File: src/rtl/prco_mem_dma.sv
// ---------------------------------------------------------------------------
// prco_mem_dma
//
// Block-transfer initiator for the PRCO local memory port (prco_lmem).
// It takes one fill or copy command at a time and drives the memory's
// write-enable, address and write-data lines itself. A fill writes one
// constant word to len consecutive addresses. A copy alternates a read
// cycle and a write cycle per word, in strictly ascending order. Because
// of that ordering, an overlapping copy with dst = src + 1 propagates the
// first source word forward. All address arithmetic wraps modulo 2^ADDR_W.
//
// Ports
//   i_clk, i_rst_n          clock, asynchronous active-low reset
//   i_cmd_valid/q_cmd_ready command handshake (ready only while idle)
//   i_cmd_op                0 = fill, 1 = copy
//   i_cmd_src/dst/len       source base, destination base, word count
//   i_cmd_data              fill value
//   i_abort                 terminate the running transfer
//   q_busy                  not idle
//   q_done, q_aborted       one-cycle completion pulses
//   q_count                 words written in the current/last transfer
//   q_mem_we/addr/dina      memory write-enable, address, write data
//   i_mem_douta             memory read data, one cycle after the address
// ---------------------------------------------------------------------------
module prco_mem_dma #(
    parameter int DATA_W = 16,
    parameter int ADDR_W = 16
) (
    input  logic              i_clk,
    input  logic              i_rst_n,
    input  logic              i_cmd_valid,
    output logic              q_cmd_ready,
    input  logic              i_cmd_op,
    input  logic [ADDR_W-1:0] i_cmd_src,
    input  logic [ADDR_W-1:0] i_cmd_dst,
    input  logic [ADDR_W-1:0] i_cmd_len,
    input  logic [DATA_W-1:0] i_cmd_data,
    input  logic              i_abort,
    output logic              q_busy,
    output logic              q_done,
    output logic              q_aborted,
    output logic [ADDR_W-1:0] q_count,
    output logic              q_mem_we,
    output logic [ADDR_W-1:0] q_mem_addr,
    output logic [DATA_W-1:0] q_mem_dina,
    input  logic [DATA_W-1:0] i_mem_douta
);

    typedef enum logic [2:0] {
        S_IDLE,
        S_FILL,
        S_RD,
        S_WR,
        S_DONE
    } state_t;

    state_t            state_r, state_n;
    logic [ADDR_W-1:0] src_r, src_n;
    logic [ADDR_W-1:0] dst_r, dst_n;
    logic [ADDR_W-1:0] len_r, len_n;
    logic [DATA_W-1:0] fill_r, fill_n;
    logic [ADDR_W-1:0] count_r, count_n;
    logic [ADDR_W-1:0] addr_r, addr_n;
    logic [DATA_W-1:0] dina_r, dina_n;
    logic              we_r, we_n;
    logic              done_r, done_n;
    logic              aborted_r, aborted_n;
    logic              busy_r;
    logic              ready_r;
    logic [ADDR_W-1:0] count_inc;

    // The word index of the transfer is the number of words already
    // written, so q_count doubles as the offset from src/dst.
    assign count_inc = count_r + ADDR_W'(1);

    // Next-state logic. The memory-side outputs are computed here for the
    // *following* cycle and then registered, so each state's drive values
    // are prepared on the transition into it.
    always_comb begin
        state_n   = state_r;
        src_n     = src_r;
        dst_n     = dst_r;
        len_n     = len_r;
        fill_n    = fill_r;
        count_n   = count_r;
        addr_n    = addr_r;
        dina_n    = dina_r;
        we_n      = 1'b0;
        done_n    = 1'b0;
        aborted_n = 1'b0;

        unique case (state_r)
            S_IDLE: begin
                if (i_cmd_valid) begin
                    src_n   = i_cmd_src;
                    dst_n   = i_cmd_dst;
                    len_n   = i_cmd_len;
                    fill_n  = i_cmd_data;
                    count_n = '0;
                    if (i_cmd_len == '0) begin
                        state_n = S_DONE;
                        done_n  = 1'b1;
                    end else if (!i_cmd_op) begin
                        state_n = S_FILL;
                        we_n    = 1'b1;
                        addr_n  = i_cmd_dst;
                        dina_n  = i_cmd_data;
                    end else begin
                        state_n = S_RD;
                        addr_n  = i_cmd_src;
                    end
                end
            end

            S_FILL: begin
                count_n = count_inc;
                if (i_abort) begin
                    state_n   = S_IDLE;
                    aborted_n = 1'b1;
                end else if (count_inc == len_r) begin
                    state_n = S_DONE;
                    done_n  = 1'b1;
                end else begin
                    we_n   = 1'b1;
                    addr_n = dst_r + count_inc;
                end
            end

            S_RD: begin
                if (i_abort) begin
                    state_n   = S_IDLE;
                    aborted_n = 1'b1;
                end else begin
                    state_n = S_WR;
                    we_n    = 1'b1;
                    addr_n  = dst_r + count_r;
                end
            end

            S_WR: begin
                count_n = count_inc;
                // Keep the written word so dina holds it after the write.
                dina_n  = i_mem_douta;
                if (i_abort) begin
                    state_n   = S_IDLE;
                    aborted_n = 1'b1;
                end else if (count_inc != len_r) begin
                    state_n = S_RD;
                    addr_n  = src_r + count_inc;
                end else begin
                    state_n = S_DONE;
                    done_n  = 1'b1;
                end
            end

            S_DONE: begin
                state_n = S_IDLE;
            end

            default: begin
                state_n = S_IDLE;
            end
        endcase
    end

    // State and output registers; reset drops every transfer immediately.
    always_ff @(posedge i_clk or negedge i_rst_n) begin
        if (!i_rst_n) begin
            state_r   <= S_IDLE;
            src_r     <= '0;
            dst_r     <= '0;
            len_r     <= '0;
            fill_r    <= '0;
            count_r   <= '0;
            addr_r    <= '0;
            dina_r    <= '0;
            we_r      <= 1'b0;
            done_r    <= 1'b0;
            aborted_r <= 1'b0;
            busy_r    <= 1'b0;
            ready_r   <= 1'b1;
        end else begin
            state_r   <= state_n;
            src_r     <= src_n;
            dst_r     <= dst_n;
            len_r     <= len_n;
            fill_r    <= fill_n;
            count_r   <= count_n;
            addr_r    <= addr_n;
            dina_r    <= dina_n;
            we_r      <= we_n;
            done_r    <= done_n;
            aborted_r <= aborted_n;
            busy_r    <= (state_n != S_IDLE);
            ready_r   <= (state_n == S_IDLE);
        end
    end

    assign q_cmd_ready = ready_r;
    assign q_busy      = busy_r;
    assign q_done      = done_r;
    assign q_aborted   = aborted_r;
    assign q_count     = count_r;
    assign q_mem_we    = we_r;
    assign q_mem_addr  = addr_r;

    // The read data only arrives during the write cycle itself, so a copy
    // write forwards i_mem_douta straight through. This is selected by the
    // registered state only; every other cycle uses the registered value.
    assign q_mem_dina  = (state_r == S_WR) ? i_mem_douta : dina_r;

endmodule

File: config.mk
export PLATFORM = ihp-sg13g2
export DESIGN_NAME = prco_mem_dma
export DESIGN_NICKNAME = d
export VERILOG_FILES = /design/src/rtl/prco_mem_dma.sv
export SDC_FILE = /design/constraint.sdc
export NUM_CORES = 1
export LEC_CHECK = 0
export ABC_AREA = 1
export BUFFER_PORTS_ARGS = -buffer_cell sg13g2_buf_2
export CORE_MARGIN = 22
export CORE_UTILIZATION = 57
export DETAILED_ROUTE_END_ITERATION = 10
export GPL_ROUTABILITY_DRIVEN = 0
export GPL_TIMING_DRIVEN = 1
export PLACE_DENSITY = 0.83
export SYNTH_ARGS = -nofsm -noshare
export SYNTH_HDL_FRONTEND = slang
export SYNTH_SLANG_ARGS = --single-unit
export TNS_END_PERCENT = 20
File: constraint.sdc
create_clock -name i_clk -period 3.45 [get_ports i_clk]
set_input_delay 0.5175 -clock i_clk [delete_from_list [all_inputs] [get_ports i_clk]]
set_output_delay 0.5175 -clock i_clk [all_outputs]
set_load 0.01 [all_outputs]
==> reports/qor.yml, run 1 <==
start_util_pct: 58.4
cts_max_level: 4
hold_violations: 0
fin_skew_ps: 2.25
seqCellArea_sq_mm: 0.00500
finalSetupViolCount: 0
yosys.area_share.simple_pct: 25.1
critPathMaxFanout: 8
cts_sinks: 102
ys.flop_type: "dfrbpq_1"
finalMaxSlewViolations: 0
seq_power_share_pct: 46.3
p_sw_mw: 1.62
wl_metal2_mm: 13.5
synthToLayoutAreaGrowth_pct: 17.8
drive_gt1_share_pct: 16.3
grt_pass1_wl_mm: 39.2
failed_checks: "fanout limit"
ys_warn_count: 1
clkTransAtPathRegs_ps: 30
outcome: "finished with violations"
min_period_over_period_pct: 89.9
via_count: 6190
combPwrFrac_pct: 34.3
antenna_found_initial: 0
hpwlAfterDp_mm: 21.2
power_density_mw_per_mm2: 395
fillers: 1011
finalCriticalPeriod_ps: 3100
overflow: 0
first_pass_iters: 5
cts_resized: 0
die_w_um: 187
synth.distinct_cells: 34
portBuffers: 137
viasPerCell: 5.99
insertion_delay_ps: 290
fp-row-count: 37
dp_cells: 1007
grtUsageTotal_pct: 9.92
p_leak_nw: 477
synthMuxAreaShare_pct: 6.21
required_ps: 3610
metal4_usage_pct: 0.418
busiest_layer: "Metal2"
drv_fanout: 1
intPower_mw: 3.81
synth_nets: 932
ant_nets: 0
critPathCaptureType: "register"
grt_use_metal3_pct: 15.1
holdWs_ps: 291
num_tap_cells: 0
synth_compound_area_share_pct: 13.8
clock_path_buffers: 2
numCtsBuffers: 17
pin_count: 138
max_freq_mhz: 322
maxSlewHeadroom_pct: 83.7
crit_type: "reg -> reg"
cts_setup_buffers: 0
worst_setup_path_start_kind: "register"
fin_area_sq_mm: 0.0138
ctsHoldBuffers: 0
syn_area_sq_mm: 0.0117
drc: 0
grt_pass1_vias: 5949
ir_drop_uv: 7740
hold_class: "reg -> reg"
cap_violations: 0
worstPathArrival_ps: 3260
seq_area_frac_synth_pct: 42.8
syn_inst: 847
cts-root-buf: "buf_8"
cts_tree: "done"
multiInputGateArea_sq_mm: 0.00572
dieArea_sq_mm: 0.0350
wl_per_cell_um: 25.1
post-place-ws_ps: 412
fin_tns_setup_ps: 0
dr_wl_metal4_mm: 1.36
synth_xor_area_share_pct: 3.85
core-area_sq_mm: 0.0200
synth_comb_area_leader: "simple AND/OR/NAND/NOR gates"
grt_max_degree: 17
antennaDiodeCount: 0
drtIter0Drc: 367
final_cells: 1034
synth_seq_cells: 102
tightestPinTransition_ps: 408
avgSynthCellArea_sq_um: 13.8
wl_metal3_mm: 11.1
swShare_pct: 29.9
grt_setup_unrepaired: "no"
fin_ws_ps: 347
routed_wl_mm: 26.0
final_nets: 1111
grtUsagemetal2_pct: 25.4
pwr-share-clk_pct: 19.4
postPlaceCellArea_sq_mm: 0.0130
die_h_um: 187
[cells in the mapped netlist, types with 2 or more instances]
cell type,instances,area (sq um)
a21o_1,5,63.5
a21oi_1,48,435
a221oi_1,5,72.6
a22oi_1,6,65.1
and2_1,7,63.5
buf_1,27,196
buf_4,4,58.1
buf_8,4,94.3
dfrbpq_1,102,5000
inv_1,102,555
mux2_1,40,726
nand2_1,199,1440
nand2_2,4,43.5
nand2b_1,22,200
nand2b_2,2,29.0
nand3_1,40,363
nand3b_1,6,76.2
nand4_1,5,54.4
nor2_1,49,356
nor2_2,3,32.7
nor2b_1,10,90.7
nor3_1,3,27.2
nor4_1,5,54.4
o21ai_1,106,962
or2_1,4,36.3
or2_2,2,21.8
xnor2_1,14,203
xor2_1,17,247
[logic make-up after synthesis]
group,Yosys count
buf+inv,140
mux,40
compound gates,171
simple gates,363
xor+xnor,31
flops,102
[worst max-delay path, cell delays in order, from the launching register on]
cell and delay, ps:
dfrbpq_1 270, nand3_1 170, nor2_2 110, nand3_1 180, nand3b_1 260, inv_2 80, nand4_1 190, nand2b_2 190
nor2_2 90, nand3_1 120, xor2_1 190, nor2_1 80, nor4_2 190, nand2_2 80, nand2_1 50, nand2_2 50
nor2_2 140, buf_1 240, buf_1 160, nand2_1 60, o21ai_1 50
[sequential cells by signal (all words and copies together) (netlist names), 16 cells and up]
signal,flops
dst_r,16
src_r,16
dina_r,16
len_r,16
q_count,16
q_mem_addr,16
[worst paths after layout]
check	to	from	slack, ps	cells past startpoint
hold reg to reg	q_mem_addr[0]$_DFFE_PN0P_	q_mem_addr[0]$_DFFE_PN0P_	290	2
setup reg to reg	q_mem_addr[11]$_DFFE_PN0P_	q_count[1]$_DFFE_PN0P_	350	20
min in group asynchronous	len_r[6]$_DFFE_PN0P_	i_rst_n	480	1
max in group asynchronous	dina_r[0]$_DFFE_PN0P_	i_rst_n	2090	5
hold / removal	q_mem_addr[0]$_DFFE_PN0P_	q_mem_addr[0]$_DFFE_PN0P_	290	2
setup / recovery	q_mem_addr[11]$_DFFE_PN0P_	q_count[1]$_DFFE_PN0P_	350	20
[layer usage]
layer	part of all wire (%)	vias to the layer above
Metal3	43	221
Metal5	0.058	-
Metal4	5.2	3
Metal1	-	3193
Metal2	52	2773
[through the flow]
stage                     utilization (%)  power, mW
after floorplan                         -       3.80
after global placement               64.8       4.32
after detailed placement             64.8       4.37
after CTS                            68.8       5.44
after global routing                 68.8       5.73
final                                68.8       5.43
[cell usage in the layout, fill, tap and decap left out, types with 5 or more instances in the layout]
master      n
mux2_1     40
nand4_1     5
inv_1     112
dfrbpq_1  102
nand2_1   199
o21ai_1   106
a21o_1      5
xnor2_1    14
and2_1      7
buf_16     16
nor2b_1    10
nor4_1      5
a221oi_1    5
buf_2     137
nand3b_1    6
a21oi_1    48
xor2_1     17
buf_1      59
nand3_1    40
nand2b_1   22
a22oi_1     6
nor2_1     49
[cell type report]
type	instances	area share [%]
Sequential cell	102	36.3
Multi-Input combinational cell	605	41.5
Inverter	104	4.17
Clock inverter	10	0.396
Timing Repair Buffer	196	12.1
Clock buffer	17	5.45
[power by group through the flow]
stage	Combinational, mW	Sequential [mW]	Clock (mW)
3_5_place_dp	1.84	2.53	0
3_3_place_gp	1.80	2.52	0
5_1_grt	2.06	2.56	1.11
4_1_cts	1.86	2.52	1.06
6_report	1.86	2.51	1.06
2_1_floorplan	1.32	2.48	0
(Power assumes the default switching activity.)
==> inputs of run 2 (changes only) <==
--- a/config.mk
+++ b/config.mk
@@ -5,10 +5,10 @@
 export SDC_FILE = /design/constraint.sdc
 export NUM_CORES = 1
 export LEC_CHECK = 0
-export ABC_AREA = 1
+export ABC_AREA = 0
 export BUFFER_PORTS_ARGS = -buffer_cell sg13g2_buf_2
-export CORE_MARGIN = 22
-export CORE_UTILIZATION = 57
+export CORE_MARGIN = 17
+export CORE_UTILIZATION = 58
 export DETAILED_ROUTE_END_ITERATION = 10
 export GPL_ROUTABILITY_DRIVEN = 0
 export GPL_TIMING_DRIVEN = 1
==> reports/qor.yml, run 2 <==
outcome: "finished with violations"  # unchanged
failed_checks: "fanout limit"  # unchanged
drc: 0  # unchanged
maxSlewHeadroom_pct: 83.4  # was 83.7%
viasPerCell: 6.44  # was 5.99
core-area_sq_mm: 0.0212  # was 0.0200 sq mm
grtUsageTotal_pct: 11.2  # was 9.92%
cts-root-buf: "buf_8"  # unchanged
syn_area_sq_mm: 0.0127  # was 0.0117 sq mm
drive_gt1_share_pct: 16.4  # was 16.3%
seq_area_frac_synth_pct: 39.5  # was 42.8%
first_pass_iters: 4  # was 5
grt_pass1_wl_mm: 42.7  # was 39.2 mm
finalSetupViolCount: 0  # unchanged
ys_top_cells_by_area: "dfrbpq_1, mux2_1, xnor2_1"  # was dfrbpq_1, nand2_1, o21ai_1
wl_per_cell_um: 28.2  # was 25.1 um
tightestPinTransition_ps: 416  # was 408 ps
worst_setup_path_start_kind: "register"  # unchanged
pwr-share-clk_pct: 18.0  # was 19.4%
ctsHoldBuffers: 0  # unchanged
syn_inst: 814  # was 847
clock_path_buffers: 2  # unchanged
worstPathArrival_ps: 2460  # was 3260 ps
max_freq_mhz: 336  # was 322 MHz
grt_setup_unrepaired: "no"  # unchanged
fin_ws_ps: 474  # was 347 ps
combPwrFrac_pct: 37.8  # was 34.3%
cts_max_level: 4  # unchanged
finalCriticalPeriod_ps: 2980  # was 3100 ps
ys.flop_type: "dfrbpq_1"  # unchanged
synth_nets: 899  # was 932
intPower_mw: 4.06  # was 3.81 mW
p_leak_nw: 510  # was 477 nW
synth_seq_cells: 102  # unchanged
via_count: 6325  # was 6,190
cts_setup_buffers: 0  # unchanged
ys_warn_count: 1  # unchanged
fp-row-count: 38  # was 37
cts_sinks: 102  # unchanged
fillers: 1007  # was 1,011
fin_tns_setup_ps: 0  # unchanged
routed_wl_mm: 27.7  # was 26.0 mm
portBuffers: 137  # unchanged
fin_area_sq_mm: 0.0146  # was 0.0138 sq mm
post-place-ws_ps: 649  # was 412 ps
crit_type: "reg -> out"  # was reg -> reg
ant_nets: 0  # unchanged
avgSynthCellArea_sq_um: 15.5  # was 13.8 sq um
hold_class: "reg -> reg"  # unchanged
insertion_delay_ps: 300  # was 290 ps
clkTransAtPathRegs_ps: 30  # about the same
ir_drop_uv: 6250  # was 7740 uV
synthTopCellsByCount: "dfrbpq_1, o21ai_1, mux2_1"  # was nand2_1, o21ai_1, dfrbpq_1, inv_1, nor2_1
drv_fanout: 1  # unchanged
num_tap_cells: 0  # unchanged
layout_commonest_cell: "buf_2"  # was nand2_1
most-common-layout-cells: "buf_2, dfrbpq_1, o21ai_1, mux2_1, buf_1"  # was nand2_1, buf_2, inv_1, o21ai_1, dfrbpq_1
synth.top_cell.area_share_pct: 39.5  # was 42.8%
finalMaxSlewViolations: 0  # unchanged
critPathMaxFanout: 8  # unchanged
hold_violations: 0  # unchanged
pin_count: 138  # unchanged
drtIter0Drc: 426  # was 367
die_w_um: 182  # was 187 um
antennaDiodeCount: 0  # unchanged
cts_resized: 0  # unchanged
multiInputGateArea_sq_mm: 0.00677  # was 0.00572 sq mm
synth.distinct_cells: 34  # unchanged
post-synth-top-count-cell: "dfrbpq_1"  # was nand2_1
fin_skew_ps: 7.39  # was 2.25 ps
final_nets: 1059  # was 1,111
synthToLayoutAreaGrowth_pct: 15.1  # was 17.8%
p_sw_mw: 1.80  # was 1.62 mW
start_util_pct: 59.8  # was 58.4%
dieArea_sq_mm: 0.0330  # was 0.0350 sq mm
cts_tree: "done"  # unchanged
critPathCaptureType: "output pin"  # was register
grt_pass1_vias: 6361  # was 5,949
swShare_pct: 30.7  # was 29.9%
seq_power_share_pct: 44.2  # was 46.3%
required_ps: 2930  # was 3610 ps
hpwlAfterDp_mm: 22.0  # was 21.2 mm
power_density_mw_per_mm2: 402  # was 395 mW/mm^2
numCtsBuffers: 17  # unchanged
yosysTopAreaCell: "dfrbpq_1"  # unchanged
overflow: 0  # unchanged
fin_util_pct: 68.8  # about the same
antenna_found_initial: 0  # unchanged
seqCellArea_sq_mm: 0.00500  # unchanged
grt_max_degree: 17  # unchanged
cap_violations: 0  # unchanged
die_h_um: 182  # was 187 um
min_period_over_period_pct: 86.3  # was 89.9%
postPlaceCellArea_sq_mm: 0.0138  # was 0.0130 sq mm
-- run 2: cell count changes in the layout (fill, tap and decap cells not counted), sizes merged, moves of 9 or more --
cell / before / now
o21ai: 106 / 94
a22oi: 6 / 23
nand3: 40 / 27
and2: 7 / 25
nand2b: 24 / 10
inv: 114 / 51
mux2: 40 / 89
nor3: 3 / 18
buf: 213 / 227
nand2: 203 / 60
or2: 6 / 15
xnor2: 14 / 63
-- run 2: critical path: stages, from the launching register on --
cell	delay, ps
dfrbpq_1	190
buf_1	130
nand2b_1	240
nor2_1	350
buf_1	230
buf_1	160
buf_1	180
buf_1	190
buf_1	170
buf_1	150
o21ai_1	80
buf_2	90
-- run 2: kinds of logic (layout without fill, tap and decap cells) --
logic type      count (synthesis)  after routing  share of synthesized area, %
flops                         102            102                          39.5
compound gates                185            185                          14.2
xor+xnor                       83             83                          9.52
simple gates                  245            245                          17.0
mux                            89             89                          12.8
buf+inv                       110            278                          7.01
-- run 2: through the flow --
stage | cells | power, mW | hold WS (ps)
6_report | 982 | 5.85 | 304
5_1_grt | 982 | 6.17 | 325
4_1_cts | 982 | 5.86 | 303
3_5_place_dp | 955 | 4.77 | 295
3_3_place_gp | 955 | 4.72 | 288
2_1_floorplan | 814 | 4.20 | 299
-- run 2: path summary, 6_finish.rpt --
kind	to	startpoint	slack, ps	cells past startpoint
worst min-delay path	q_mem_addr[15]$_DFFE_PN0P_	q_mem_addr[15]$_DFFE_PN0P_	300	2
max in group asynchronous	dina_r[2]$_DFFE_PN0P_	i_rst_n	2130	5
worst max-delay path	q_mem_dina[7]	q_done$_DFF_PN0_	470	11
min in group asynchronous	len_r[5]$_DFFE_PN0P_	i_rst_n	450	1
worst max register to register	q_mem_addr[14]$_DFFE_PN0P_	q_count[3]$_DFFE_PN0P_	570	14
worst min register to register	q_mem_addr[15]$_DFFE_PN0P_	q_mem_addr[15]$_DFFE_PN0P_	300	2
-- run 2: power by group through the flow --
stage / registers [mW] / clock network [mW] / logic [mW]
after floorplan: 2.47 / 0 / 1.73
after global placement: 2.59 / 0 / 2.13
after detailed placement: 2.60 / 0 / 2.16
after CTS: 2.59 / 1.07 / 2.20
after global routing: 2.64 / 1.10 / 2.43
final: 2.59 / 1.06 / 2.21
-- run 2: final cells by class --
type | count | area share [%]
clock buffer | 17 | 5.14
multi-input combinational | 602 | 46.5
timing repair buffer | 210 | 12.2
clock inverter | 10 | 0.374
sequential | 102 | 34.3
inverter | 41 | 1.53
-- run 2: layer usage --
layer | wire length (um) | GRT usage, % | vias to the layer above
Metal1 | - | - | 3202
Metal2 | 13700 | 28.0 | 2879
Metal3 | 12300 | 17.5 | 235
Metal4 | 1610 | 0.407 | 9
Metal5 | 58 | 0 | -
==> inputs of run 3 (changes only) <==
--- a/config.mk
+++ b/config.mk
@@ -8,11 +8,12 @@
 export ABC_AREA = 0
 export BUFFER_PORTS_ARGS = -buffer_cell sg13g2_buf_2
 export CORE_MARGIN = 17
-export CORE_UTILIZATION = 58
+export CORE_UTILIZATION = 53
 export DETAILED_ROUTE_END_ITERATION = 10
 export GPL_ROUTABILITY_DRIVEN = 0
 export GPL_TIMING_DRIVEN = 1
-export PLACE_DENSITY = 0.83
+export PLACE_DENSITY = 0.77
+export SKIP_LAST_GASP = 1
 export SYNTH_ARGS = -nofsm -noshare
 export SYNTH_HDL_FRONTEND = slang
 export SYNTH_SLANG_ARGS = --single-unit
==> reports/qor.yml, run 3 (synthesis results as in run 2) <==
worstPathArrival_ps: 2430  # was 2460 ps
cts_tree: "done"  # unchanged
cts_resized: 0  # unchanged
post-place-ws_ps: 678  # was 649 ps
required_ps: 2930  # about the same
reg2reg_depth: 13  # was 14
critPathCaptureType: "output pin"  # unchanged
portBuffers: 137  # unchanged
hold_violations: 0  # unchanged
seqCellArea_sq_mm: 0.00500  # unchanged
failed_checks: "fanout limit"  # unchanged
rr_endpoint: "q_mem_addr[8]$_DFFE_PN0P_"  # was q_mem_addr[14]$_DFFE_PN0P_
timing.rr.start: "q_count[3]$_DFFE_PN0P_"  # unchanged
fillers: 1179  # was 1,007
max_freq_mhz: 339  # was 336 MHz
first_pass_iters: 5  # was 4
grt_max_degree: 17  # unchanged
viasPerCell: 6.35  # was 6.44
wl_per_cell_um: 28.4  # was 28.2 um
clock_path_buffers: 2  # unchanged
fin_tns_setup_ps: 0  # unchanged
hold_class: "reg -> reg"  # unchanged
finalMaxSlewViolations: 0  # unchanged
cts_setup_buffers: 0  # unchanged
antenna_found_initial: 0  # unchanged
core-area_sq_mm: 0.0233  # was 0.0212 sq mm
die_h_um: 189  # was 182 um
numCtsBuffers: 17  # unchanged
p_leak_nw: 644  # was 510 nW
grt_pass1_vias: 6267  # was 6,361
outcome: "finished with violations"  # unchanged
insertion_delay_ps: 300  # about the same
overflow: 0  # unchanged
postPlaceCellArea_sq_mm: 0.0138  # about the same
die_w_um: 189  # was 182 um
setup.worst_path.end: "q_mem_dina[11]"  # was q_mem_dina[7]
power_mw: 5.84  # was 5.85 mW
cts-root-buf: "buf_8"  # unchanged
cap_violations: 0  # unchanged
cp-startpoint: "q_done$_DFF_PN0_"  # unchanged
cts_sinks: 102  # unchanged
fin_util_pct: 62.5  # was 68.8%
synthToLayoutAreaGrowth_pct: 15.1  # about the same
reg2reg_slack_ps: 620  # was 570 ps
num_tap_cells: 0  # unchanged
via_count: 6226  # was 6,325
grtUsageTotal_pct: 10.4  # was 11.2%
fp-row-count: 40  # was 38
drtIter0Drc: 365  # was 426
dieArea_sq_mm: 0.0355  # was 0.0330 sq mm
final_nets: 1058  # was 1,059
finalCriticalPeriod_ps: 2950  # was 2980 ps
maxSlewHeadroom_pct: 83.7  # was 83.4%
drc: 0  # unchanged
multiInputGateArea_sq_mm: 0.00677  # unchanged
grt_setup_unrepaired: "no"  # unchanged
worst_setup_path_start_kind: "register"  # unchanged
clkTransAtPathRegs_ps: 30  # about the same
ir_drop_uv: 6020  # was 6250 uV
ctsHoldBuffers: 0  # unchanged
start_util_pct: 54.3  # was 59.8%
hpwlAfterDp_mm: 22.5  # was 22.0 mm
antennaDiodeCount: 0  # unchanged
ant_nets: 0  # unchanged
power_density_mw_per_mm2: 401  # was 402 mW/mm^2
fin_area_sq_mm: 0.0146  # about the same
fin_ws_ps: 504  # was 474 ps
min_period_over_period_pct: 85.4  # was 86.3%
crit_type: "reg -> out"  # unchanged
drive_gt1_share_pct: 16.4  # about the same
routed_wl_mm: 27.8  # was 27.7 mm
grt_pass1_wl_mm: 42.7  # about the same
fin_skew_ps: 9.05  # was 7.39 ps
most-common-layout-cells: "buf_2, dfrbpq_1, o21ai_1, mux2_1, buf_1"  # unchanged
critPathMaxFanout: 8  # unchanged
finalSetupViolCount: 0  # unchanged
tightestPinTransition_ps: 409  # was 416 ps
drv_fanout: 1  # unchanged
cts_max_level: 4  # unchanged
pin_count: 138  # unchanged
dp_cells: 954  # was 955
holdWs_ps: 304  # about the same
final_cells: 981  # was 982
layout_commonest_cell: "buf_2"  # unchanged
## run 3: final cells by class
| cell class | count | share of cell area [%] |
|---|---|---|
| clock buffer | 17 | 5.15 |
| clock inverter | 10 | 0.374 |
| inverter | 41 | 1.53 |
| multi-input combinational | 602 | 46.5 |
| sequential | 102 | 34.3 |
| timing repair buffer | 209 | 12.1 |
## run 3: metal layers
metal | share of wire [%] | routed length, um | global-route usage (%)
Metal5 | 0 | 0 | 0
Metal4 | 5.0 | 1400 | 0.200
Metal3 | 45 | 12600 | 16.6
Metal2 | 50 | 13800 | 26.0
## run 3: worst min-delay path by stage
stage | slack (ps) | start | end | cells after the start
6_report | 300 | q_mem_addr[0]$_DFFE_PN0P_ | q_mem_addr[0]$_DFFE_PN0P_ | 2
5_1_grt | 320 | q_mem_addr[4]$_DFFE_PN0P_ | q_mem_addr[4]$_DFFE_PN0P_ | 1
4_1_cts | 310 | q_mem_addr[0]$_DFFE_PN0P_ | q_mem_addr[0]$_DFFE_PN0P_ | 2
3_5_place_dp | 300 | q_mem_addr[0]$_DFFE_PN0P_ | q_mem_addr[0]$_DFFE_PN0P_ | 2
3_3_place_gp | 300 | q_mem_addr[15]$_DFFE_PN0P_ | q_mem_addr[15]$_DFFE_PN0P_ | 2
2_1_floorplan | 300 | src_r[10]$_DFFE_PN0P_ | src_r[10]$_DFFE_PN0P_ | 1
## run 3: report_power, final
group	switching (mW)	internal (mW)
Sequential	0.278	2.30
Clock	0.358	0.703
Combinational	1.15	1.05
Total	1.79	4.05
## run 3: critical path, stage by stage (launching register included)
cell	delay [ps]
dfrbpq_1	190
buf_1	120
nand2b_1	260
nor2_1	320
buf_1	220
buf_1	200
buf_1	160
buf_1	160
buf_1	190
nand2_1	130
o21ai_1	70
buf_2	120
